===== config.mk =====
export PLATFORM = asap7
export DESIGN_NAME = mantissa_mult_seq
export DESIGN_NICKNAME = d
export VERILOG_FILES = /design/src/rtl/mantissa_mult_seq.sv
export SDC_FILE = /design/constraint.sdc
export NUM_CORES = 1
export LEC_CHECK = 0
export ABC_AREA = 1
export BUFFER_PORTS_ARGS = -buffer_cell BUFx2_ASAP7_75t_R
export CORE_MARGIN = 1
export CORE_UTILIZATION = 55
export CORNER = WC
export DETAILED_ROUTE_END_ITERATION = 7
export PLACE_DENSITY = 0.75
export SYNTH_ARGS = -nofsm -noshare
export SYNTH_HDL_FRONTEND = slang
export SYNTH_SLANG_ARGS = --single-unit

===== constraint.sdc =====
# times in ps, capacitances in fF
create_clock -name clk -period 1870 [get_ports clk]
set_clock_uncertainty 5 [all_clocks]
set_input_delay 280.5 -clock clk [delete_from_list [all_inputs] [get_ports clk]]
set_output_delay 280.5 -clock clk [all_outputs]
set_load 1 [all_outputs]

===== src/rtl/mantissa_mult_seq.sv =====
// Iterative shift-and-add significand multiplier for the FP multiply datapath.
// Hidden bits come from the subnormal flags; retires BITS_PER_CYCLE multiplier bits per clock.
module mantissa_mult_seq #(
  parameter int MAN_W          = 23,
  parameter int BITS_PER_CYCLE = 1
) (
  input  logic                   clk,
  input  logic                   rst_n,
  input  logic                   in_valid,
  output logic                   in_ready,
  input  logic [MAN_W-1:0]       man_a,
  input  logic [MAN_W-1:0]       man_b,
  input  logic                   sub_a,
  input  logic                   sub_b,
  output logic                   out_valid,
  input  logic                   out_ready,
  output logic [2*(MAN_W+1)-1:0] product,
  output logic                   msb_bit,
  output logic                   zero
);

  localparam int N    = MAN_W + 1;
  localparam int PW   = 2 * N;
  localparam int PPW  = N + BITS_PER_CYCLE;
  localparam int ITER = N / BITS_PER_CYCLE;
  localparam int CW   = (ITER > 1) ? $clog2(ITER) : 1;
  localparam logic [CW-1:0] LAST = CW'(ITER - 1);

  generate
    if ((BITS_PER_CYCLE < 1) || ((N % BITS_PER_CYCLE) != 0)) begin : g_bad_bpc
      $error("mantissa_mult_seq: BITS_PER_CYCLE must divide MAN_W+1");
    end
  endgenerate

  typedef enum logic [1:0] {
    S_IDLE = 2'd0,
    S_BUSY = 2'd1,
    S_DONE = 2'd2
  } state_t;

  state_t          r_state;
  logic [N-1:0]    r_mcand;
  logic [N-1:0]    r_mplier;
  logic [PW-1:0]   r_acc;
  logic [CW-1:0]   r_cnt;
  logic [PW-1:0]   r_product;
  logic            r_msb;
  logic            r_zero;
  logic            r_in_ready;
  logic            r_out_valid;

  logic [PPW-1:0]  w_pp;
  logic [31:0]     w_shamt;
  logic [PW-1:0]   w_addend;
  logic [PW-1:0]   w_sum;

  // One partial product per cycle, weighted by the chunk position already retired.
  assign w_pp     = PPW'(r_mcand) * PPW'(r_mplier[BITS_PER_CYCLE-1:0]);
  assign w_shamt  = 32'(r_cnt) * BITS_PER_CYCLE;
  assign w_addend = PW'(w_pp) << w_shamt;
  assign w_sum    = r_acc + w_addend;

  always_ff @(posedge clk or negedge rst_n) begin
    if (!rst_n) begin
      r_state     <= S_IDLE;
      r_mcand     <= '0;
      r_mplier    <= '0;
      r_acc       <= '0;
      r_cnt       <= '0;
      r_product   <= '0;
      r_msb       <= 1'b0;
      r_zero      <= 1'b0;
      r_in_ready  <= 1'b1;
      r_out_valid <= 1'b0;
    end else begin
      case (r_state)
        S_IDLE: begin
          if (in_valid && r_in_ready) begin
            r_mcand    <= {~sub_a, man_a};
            r_mplier   <= {~sub_b, man_b};
            r_acc      <= '0;
            r_cnt      <= '0;
            r_in_ready <= 1'b0;
            r_state    <= S_BUSY;
          end
        end
        S_BUSY: begin
          r_acc    <= w_sum;
          r_mplier <= r_mplier >> BITS_PER_CYCLE;
          r_cnt    <= r_cnt + 1'b1;
          if (r_cnt == LAST) begin
            r_product   <= w_sum;
            r_msb       <= w_sum[PW-1];
            r_zero      <= (w_sum == '0);
            r_out_valid <= 1'b1;
            r_state     <= S_DONE;
          end
        end
        S_DONE: begin
          // Ready is reasserted only after the result leaves, so no accept overlaps DONE.
          if (out_ready) begin
            r_out_valid <= 1'b0;
            r_in_ready  <= 1'b1;
            r_state     <= S_IDLE;
          end
        end
        default: begin
          r_state <= S_IDLE;
        end
      endcase
    end
  end

  assign in_ready  = r_in_ready;
  assign out_valid = r_out_valid;
  assign product   = r_product;
  assign msb_bit   = r_msb;
  assign zero      = r_zero;

endmodule


==> results.toml, run 1 <==
[timing]
rsz0062_at_grt = "false"
finalCritPeriodShare_pct = 62.32
drv_slew = 0
finalSetupTns_ps = 0
setup_viol = 0
relSlewSlack_pct = 17.10
fin_crit_ps = 1165
hold_viol_final = 0
worst_pin_slew_ps = 265.3
max_freq_mhz = 858.1

[setup_path]
worstPathRequired_ps = 1964
regToRegStartpoint = "r_cnt[1]"
critPathSlowestCell = "DFFASRHQNx1"
path_cells = "INVx2 -> BUFx2 -> NAND3x2 -> OAI21x1 -> NAND2x1 -> AOI21x1 -> NAND3x1 -> NAND2x1 -> INVx1 -> NAND2x1 -> NOR2x1 -> NAND2x1 -> AOI21x1 -> INVx1 -> NOR2x1 -> OAI21x1 -> NAND2x1 -> NAND2x1 -> NOR2x1 -> NAND2x1 -> NOR3x1 -> NAND3x1 -> OAI21x1"
cp-start-kind = "flop"
end_kind = "flop"
r2r_end = "zero"
slowest_delay_ps = 190
reg2regPathDepth = 23
r2r_slack_ps = 705
critPathMaxFanout = 17
cp_common_cell = "NAND2x1"
timing_worst_setup_path_type = "reg2reg"
worst-endpoint-arrival_ps = 1259

[clocking]
clkTransAtPathRegs_ps = 29
postCtsSetupRepairBufs = 0
cts-buffers-inserted = 17
cts_tree = "done"
post_cts_resized = 0
cts-root-buf = "BUFx4"
clock_latency_ps = 140
clockBufferDepth = 2
cts.sinks = 154
htreeDepth = 4
hold_buffers = 0

[run]
drv_cap = 0

[layout]
area_growth_pct = 6.570
multi_input_area_um2 = 159.3
diodes = 0
seq_area_um2 = 58.38
layout-drive-gt1-share_pct = 16.36
final_nets = 2241
fill_cells = 2397
design_area_um2 = 258.3

[global_route]
grt_pass1_wl_mm = 8.668
grt_pass1_vias = 16150
overflow = 0
grt_start_max_net_pins = 68
grt.total_usage_pct = 13.04

[power]
leakage_uw = 3.233
p_per_area_mw_per_mm2 = 509.1
ir_worst_vdd_mv = 0.5232

[yosys]
synthesis.area_um2 = 242.3
yosys_register_bits = 154
synth_top_area_share_pct = 24.09
synth_cell_types = 41
yosysTopAreaCell = "DFFASRHQNx1"
ys.flop_type = "DFFASRHQNx1"
synth_area_leaders = "DFFASRHQNx1, OAI21x1, AOI21x1"
ys_async_sr_fraction_pct = 100.0
seq_area_frac_synth_pct = 24.09
syn_area_per_cell_um2 = 0.1200
synth_warnings = 1
synthCells = 2019

[floorplanning]
core_um2 = 435.6
ios = 104
die_x_um = 22.99
die_area_um2 = 528.5
fp.dieH_um = 22.99
start_util_pct = 55.63
rows = 77

[routing]
ant_nets = 0
drt_iter0_markers = 335
viasPerCell = 7.630
num_vias = 17970
wl_mm = 5.634
drcViolationCount = 0
firstDrtPassIters = 4
wl_per_cell_um = 2.392

[min_path]
hold_path_end = "out_valid"
min_from = "out_valid"
hold_depth = 1
holdCritPathClass = "reg2reg"

[run_status]
status = "complete, no violations"

[placed_design]
place_congestion = 0.7137
io_buffers = 103
place_area_um2 = 251.3
place_hpwl_mm = 4.645
==> logic make-up (layout without fill, tap and decap cells) <==
kind of cell	count (synthesis)	in the layout	synth area share [%]
AO/OA/AOI/OAI	685	685	31.56
AND/OR/NAND/NOR	694	694	29.58
other	1	154	0.01805
XOR/XNOR	65	65	4.314
adder cells (fa/ha/maj)	5	5	0.3008
buffers and inverters	415	444	10.14
flip-flops	154	154	24.09
==> how the worst max path moves through the flow <==
stage | start | end | slack (ps) | depth (start not counted)
2_1_floorplan | r_cnt[0] | zero | 1020 | 27
3_3_place_gp | r_cnt[1] | zero | 741 | 23
3_5_place_dp | r_cnt[1] | zero | 726 | 23
4_1_cts | r_cnt[1] | zero | 718 | 23
5_1_grt | r_cnt[1] | zero | 662 | 23
6_report | r_cnt[1] | zero | 705 | 23
==> cells in the mapped netlist (all sizes together) (8+ instances only) <==
cell,number
NOR2,312
INV,290
OAI21,250
AOI21,238
NAND2,223
DFFASRHQN,154
AO21,134
BUF,125
NAND3,72
XOR2,63
AND2,41
AO32,38
AND3,21
NOR3,14
OAI22,14
OA21,8
==> critical path, delay by kind of cell (launching register included) <==
kind                   cells  cell delay, ps
buffers and inverters      4             289
AOI/OAI and AO/OA          5             146
and+or+nand+nor           14             479
DFF                        1             190
==> flip-flops by register name (all words and copies together) (netlist names) <==
register,count
in_ready,1
out_valid,1
product,48
r_acc,48
r_cnt,5
r_mcand,24
r_mplier,24
r_state,2
zero,1
==> where the power goes <==
part	leakage (µW)	total (µW)	switching, µW	internal, µW
Combinational	2.82	9.52	4.25	2.45
Clock	0.101	72.9	38.1	34.7
Sequential	0.315	49.0	1.06	47.7
==> layout by cell type, fill, tap and decap left out, drive strengths merged <==
| cell type | synthesis | layout |
|---|---|---|
| NOR2 | 312 | 312 |
| INV | 290 | 296 |
| OAI21 | 250 | 250 |
| AOI21 | 238 | 238 |
| NAND2 | 223 | 223 |
| DFFASRHQN | 154 | 154 |
| TIEHI | 1 | 154 |
| BUF | 125 | 139 |
| AO21 | 134 | 134 |
| NAND3 | 72 | 72 |
| XOR2 | 63 | 63 |
| AND2 | 41 | 41 |
| AO32 | 38 | 38 |
| AND3 | 21 | 21 |
| NOR3 | 14 | 14 |
| OAI22 | 14 | 14 |
| CKINVDC | 0 | 9 |
| OA21 | 8 | 8 |
| AND4 | 4 | 4 |
| MAJ | 4 | 4 |
| OR3 | 4 | 4 |
| AOI211 | 3 | 3 |
| XNOR2 | 2 | 2 |
| OR4 | 1 | 1 |
| AND5 | 1 | 1 |
| OR2 | 1 | 1 |
| FA | 1 | 1 |
==> through the flow <==
stage	cells	power (µW)	setup WS [ps]	hold WS, ps	util, %
4_1_cts	2355	132.6	718.0	80.80	59.29
5_1_grt	2355	136.1	662.3	83.24	59.29
6_report	2355	131.5	704.7	80.65	59.29
3_5_place_dp	2323	59.73	726.4	80.87	57.69
2_1_floorplan	2172	56.50	1020	75.23	-
3_3_place_gp	2323	59.63	741.3	78.45	57.69
==> per-layer routing <==
layer / part of all wire, % / up-vias / track usage (%) / wire length, µm
M3: 49 / 1173 / 25.86 / 2759
M4: 12 / 116 / 4.179 / 674
M1: - / 6733 / - / -
M7: 0 / - / 0 / 0
M6: 0.053 / 0 / 0 / 3
M5: 2.1 / 3 / 2.693 / 119
M2: 37 / 9944 / 31.01 / 2077
==> area by class of cell <==
| cell class | count | area share [%] |
|---|---|---|
| clock buffers | 17 | 1.304 |
| clock inverters | 15 | 1.394 |
| inverters | 290 | 5.109 |
| multi-input cells | 1449 | 61.70 |
| flip-flops and latches | 154 | 22.60 |
| well taps | 154 | 1.739 |
| tie cells | 154 | 2.608 |
| repair buffers | 122 | 3.540 |
(Power assumes the default switching activity.)
==> run 2, diff against run 1 <==
Clock period 1870 ps to 1080 ps, I/O delays scaled along.
==> run 2 against run 1 <==
Effect of this change:
- register-to-register slack got worse by 670 ps
- wire length increased by 1.8%
- non-clock buffer count increased by 6
- clock-buffer cell count unchanged
- global-route usage increased by 0.28 points
- final area increased by 0.25%
- flip-flop and latch count unchanged
- worst setup slack got worse by 670 ps
- final cell count increased by 0.25%
- sequential power increased by 73%
- clock power increased by 70%
- total power increased by 70%
- critical path type unchanged
- highest routed layer is now M5
==> results.toml, run 2 (same netlist as run 1, synthesis figures left out) <==
[power]
switching_share_pct = 32.93
power.internal_uw = 146.7
p_sw_uw = 73.62
p_per_area_mw_per_mm2 = 863.6
p_seq_share_pct = 37.9
ir_worst_vdd_mv = 0.9416
leakage_uw = 3.266
pwr-share-comb_pct = 6.5
clkPwrFrac_pct = 55.6

[timing]
worst_pin_slew_ps = 251.1
relSlewSlack_pct = 21.54
finalSetupTns_ps = 0
max_freq_mhz = 960.9
finalCritPeriodShare_pct = 96.36
rsz0062_at_grt = "false"
setup_viol = 0
hold_ws_ps = 25.55
fin_crit_ps = 1041
hold_viol_final = 0
drv_slew = 0

[clocking]
clockBufferDepth = 2
cts-buffers-inserted = 17
post_cts_resized = 0
cts.sinks = 154
htreeDepth = 4
cts-root-buf = "BUFx4"
postCtsSetupRepairBufs = 0
hold_buffers = 0
clock_latency_ps = 139
cts_tree = "done"
clkTransAtPathRegs_ps = 29

[setup_path]
cp-start-kind = "flop"
r2r_slack_ps = 39
critPathMaxFanout = 27
worst-path-buf-inv = 1
worstPathRequired_ps = 1175
crit_family = "simple AND/OR/NAND/NOR gates"
end_kind = "flop"
path_cells = "BUFx5 -> OAI21x1 -> NAND3x1 -> AOI21x1 -> NAND2x1 -> NOR2x1 -> OAI21x1 -> NAND2x2 -> NOR2x1 -> NAND2x2 -> NOR2x2 -> OAI21x1 -> NAND2x1 -> OAI21x1 -> NAND2x1 -> NAND2x1 -> NOR2x1 -> NAND2x1 -> NOR3x1 -> NAND3x1 -> OAI21x1"
slowest_delay_ps = 145
critPathSlowestCell = "DFFASRHQNx1"
timing_worst_setup_path_type = "reg2reg"
worst-endpoint-arrival_ps = 1136

[routing]
ant_nets = 0
num_vias = 18020
drcViolationCount = 0
firstDrtPassIters = 4
drt_iter0_markers = 371
wl_mm = 5.736
viasPerCell = 7.632
wl_per_cell_um = 2.429

[layout]
final_common_cell = "NOR2x1"
area_growth_pct = 6.841
most-common-layout-cells = "NOR2x1, INVx1, OAI21x1"
fin_cells = 2361
layout-drive-gt1-share_pct = 16.58
final_nets = 2247
diodes = 0

[run]
drv_cap = 0

[floorplanning]
rows = 77
core_um2 = 435.6
start_util_pct = 55.63
fp.dieH_um = 22.99
die_area_um2 = 528.5
ios = 104
die_x_um = 22.99

[placed_design]
place_hpwl_mm = 4.715
place_inst = 2329
io_buffers = 103
place_congestion = 0.6602

[min_path]
holdCritPathClass = "in2reg"

[global_route]
grt_pass1_vias = 16140
overflow = 0
grt_start_max_net_pins = 67
grt.total_usage_pct = 13.32
grt_pass1_wl_mm = 8.804

[run_status]
status = "complete, no violations"
run 2: cell types whose count changed in the layout (fill, tap and decap cells not counted):
cell and delta:
BUFx5 +5, BUFx2 -3, BUFx6f +3, CKINVDCx6p67 -2, INVx4 -2, BUFx3 +1, CKINVDCx5p33 +1, INVx3 +1
INVx5 +1, INVx8 +1
run 2: layer usage:
layer,up-vias,global-route usage (%),wire length [µm]
M7,-,0,0
M6,0,0,0
M5,0,3.026,142
M4,118,4.179,703
M3,1142,25.73,2769
M2,10010,32.32,2121
M1,6746,-,-
run 2: cell type report:
class | instances | area (µm²)
repair buffers | 128 | 10.03
clock buffers | 17 | 3.368
tie cells | 154 | 6.736
inverters | 290 | 13.19
clock inverters | 15 | 3.368
fillers | 2404 | 176.7
well taps | 154 | 4.491
multi-input cells | 1449 | 159.3
flip-flops and latches | 154 | 58.38
run 2: final timing paths:
check                          endpoint      start  depth (start not counted)
hold / removal             r_mplier[23]      sub_b                          2
hold reg to reg               out_valid  out_valid                          1
setup / recovery                   zero   r_cnt[0]                         21
max in group asynchronous      in_ready      rst_n                          2
setup reg to reg                   zero   r_cnt[0]                         21
min in group asynchronous   product[45]      rst_n                          1
run 2: worst register-to-register path, stage delays in order (launching register included):
cell,delay [ps]
DFFASRHQNx1,145
BUFx5,109
OAI21x1,57
NAND3x1,58
AOI21x1,54
NAND2x1,45
NOR2x1,46
OAI21x1,68
NAND2x2,36
NOR2x1,51
NAND2x2,36
NOR2x2,35
OAI21x1,26
NAND2x1,36
OAI21x1,27
NAND2x1,33
NAND2x1,25
NOR2x1,23
NAND2x1,19
NOR3x1,28
NAND3x1,22
OAI21x1,20
run 2: per-stage QoR:
stage | worst slack [ps] | utilization, % | power (µW) | instance area [µm²]
2_1_floorplan | 230.3 | - | 95.44 | 249.0
3_3_place_gp | 38.58 | 57.89 | 101.2 | 252.1
3_5_place_dp | 23.76 | 57.89 | 101.3 | 252.1
4_1_cts | 14.50 | 59.43 | 225.8 | 258.9
5_1_grt | 5.462 | 59.44 | 232.0 | 258.9
6_report | 39.27 | 59.44 | 223.6 | 258.9
run 2: power by group through the flow:
| stage | Sequential [µW] | Clock [µW] | Combinational, µW |
|---|---|---|---|
| 6_report | 84.8 | 124 | 14.5 |
| 5_1_grt | 84.8 | 132 | 15.5 |
| 4_1_cts | 84.7 | 127 | 14.4 |
| 3_5_place_dp | 86.9 | 0 | 14.4 |
| 3_3_place_gp | 86.9 | 0 | 14.3 |
| 2_1_floorplan | 86.5 | 0 | 8.89 |
==> run 3, diff against run 2 <==
Settings changed: CORE_UTILIZATION 55 to 63, PLACE_DENSITY 0.75 to 0.84.
==> run 3 against run 2 <==
Effect of this change:
- die area fell by 12%
- combinational power barely moved
- total power rose by 1.1%
- via count rose by 1.6%
- flip-flop and latch count did not move
- first-iteration DRC count rose by 33%
- sequential power barely moved
- final area fell by 0.34%
- critical path depth rose by 4
- sequential share of layout area rose by 0.078 points
- critical path type unchanged
==> results.toml, run 3 (same netlist as run 1, synthesis figures left out) <==
[layout]
area_growth_pct = 6.474
design_area_um2 = 258.0
final_common_cell = "NOR2x1"
final_nets = 2248
most-common-layout-cells = "NOR2x1, INVx1, OAI21x1"
diodes = 0
layout-drive-gt1-share_pct = 16.62
fill_cells = 2082

[clocking]
clockBufferDepth = 2
cts-buffers-inserted = 17
clock_latency_ps = 139
cts-root-buf = "BUFx4"
post_cts_resized = 0
cts_tree = "done"
cts.sinks = 154
postCtsSetupRepairBufs = 0
hold_buffers = 0
clkTransAtPathRegs_ps = 26
htreeDepth = 4

[setup_path]
worstPathRequired_ps = 1171
cp-startpoint = "r_cnt[0]"
cp-start-kind = "flop"
path_depth = 25
regToRegStartpoint = "r_cnt[0]"
slowest_delay_ps = 136
timing_worst_setup_path_type = "reg2reg"
r2r_end = "zero"
cp_common_cell = "NOR2x1"
critPathSlowestCell = "DFFASRHQNx1"
crit_family = "simple AND/OR/NAND/NOR gates"
r2r_slack_ps = 46
crit_path_end = "zero"
reg2regPathDepth = 25
critPathMaxFanout = 16
end_kind = "flop"
worst-endpoint-arrival_ps = 1125
worst-path-buf-inv = 5

[placed_design]
place_congestion = 0.7058
place_hpwl_mm = 4.653
place_area_um2 = 251.8
io_buffers = 103
pre_cts_slack_ps = 63.67

[timing]
max_freq_mhz = 967.4
hold_ws_ps = 26.06
timing.final.ws_setup_ps = 46.33
worst_pin_slew_ps = 270.7
hold_viol_final = 0
relSlewSlack_pct = 15.41
fin_crit_ps = 1034
finalSetupTns_ps = 0
setup_viol = 0
drv_slew = 0
finalCritPeriodShare_pct = 95.71
rsz0062_at_grt = "false"

[run_status]
status = "complete, no violations"

[global_route]
grt_pass1_wl_mm = 8.787
overflow = 0
grt_pass1_vias = 16530
grt_start_max_net_pins = 65
grt.total_usage_pct = 15.20

[power]
leakage_uw = 3.261
ir_worst_vdd_mv = 0.7348
p_per_area_mw_per_mm2 = 876.0

[min_path]
holdCritPathClass = "in2async"

[floorplanning]
rows = 72
core_um2 = 380.0
ios = 104
fp.dieH_um = 21.61
die_area_um2 = 467.1
start_util_pct = 63.77
die_x_um = 21.61

[routing]
wl_mm = 5.736
num_vias = 18300
firstDrtPassIters = 4
drcViolationCount = 0
viasPerCell = 7.782
ant_nets = 0
wl_per_cell_um = 2.439
drt_iter0_markers = 495

[run]
drv_cap = 0
run 3: through the flow:
stage          power [µW]  cells  utilization [%]
5_1_grt             232.5   2352            67.90
6_report            226.0   2352            67.90
4_1_cts             226.3   2352            67.90
3_3_place_gp        100.9   2320            66.25
2_1_floorplan       95.44   2172                -
3_5_place_dp        101.1   2320            66.25
run 3: cell type report:
type	instances	area (µm²)	share of cell area, %
clock inverter	13	2.508	0.9719
tie	154	6.736	2.611
timing repair buffer	129	9.914	3.842
sequential	154	58.38	22.63
multi-input combinational	1449	159.3	61.76
inverter	290	13.19	5.114
clock buffer	19	3.747	1.452
tap	144	4.199	1.627
run 3: where the power goes:
part           switching (µW)  leakage [µW]  total [µW]  internal (µW)
combinational            7.38          2.84        14.5           4.25
sequential               1.89         0.315        84.8           82.6
clock                    62.7         0.104         127           64.0
total                    72.0          3.26         226            151
run 3: metal layers:
metal / wire length [µm] / share of wire (%) / up-vias / global-route usage [%]
M7: 0 / 0 / - / 0
M5: 178 / 3.1 / 6 / 3.823
M2: 1958 / 34 / 9948 / 35.76
M4: 813 / 14 / 183 / 5.041
M3: 2784 / 49 / 1418 / 29.92
M6: 1 / 0.017 / 0 / 0
M1: - / - / 6749 / -
run 3: worst register-to-register path: stages, from the launching register on:
cell and delay [ps]:
DFFASRHQNx1 136, BUFx3 93, OAI21x1 62, NAND3x2 54, NOR2x2 40, NAND2x1 50, NOR2x1 27, INVx1 28
FAx1 37, INVx1 29, NOR3x1 26, AOI21x1 44, OAI21x1 46, INVx2 25, NOR2x1 22, NOR2x1 30
NOR2x1 32, OAI21x1 35, INVx1 22, OAI21x1 22, NAND2x1 25, NOR2x1 24, NAND2x1 19, NOR2x1 22
NAND3x1 18, OAI21x1 20
run 3: worst min-delay path by stage:
| stage | startpoint | end | slack [ps] | depth (start not counted) |
|---|---|---|---|---|
| 2_1_floorplan | out_valid | out_valid | 75 | 1 |
| 3_3_place_gp | out_valid | out_valid | 78 | 1 |
| 3_5_place_dp | out_valid | out_valid | 81 | 1 |
| 4_1_cts | sub_b | r_mplier[23] | 24 | 2 |
| 5_1_grt | sub_b | r_mplier[23] | 16 | 2 |
| 6_report | rst_n | product[35] | 26 | 1 |
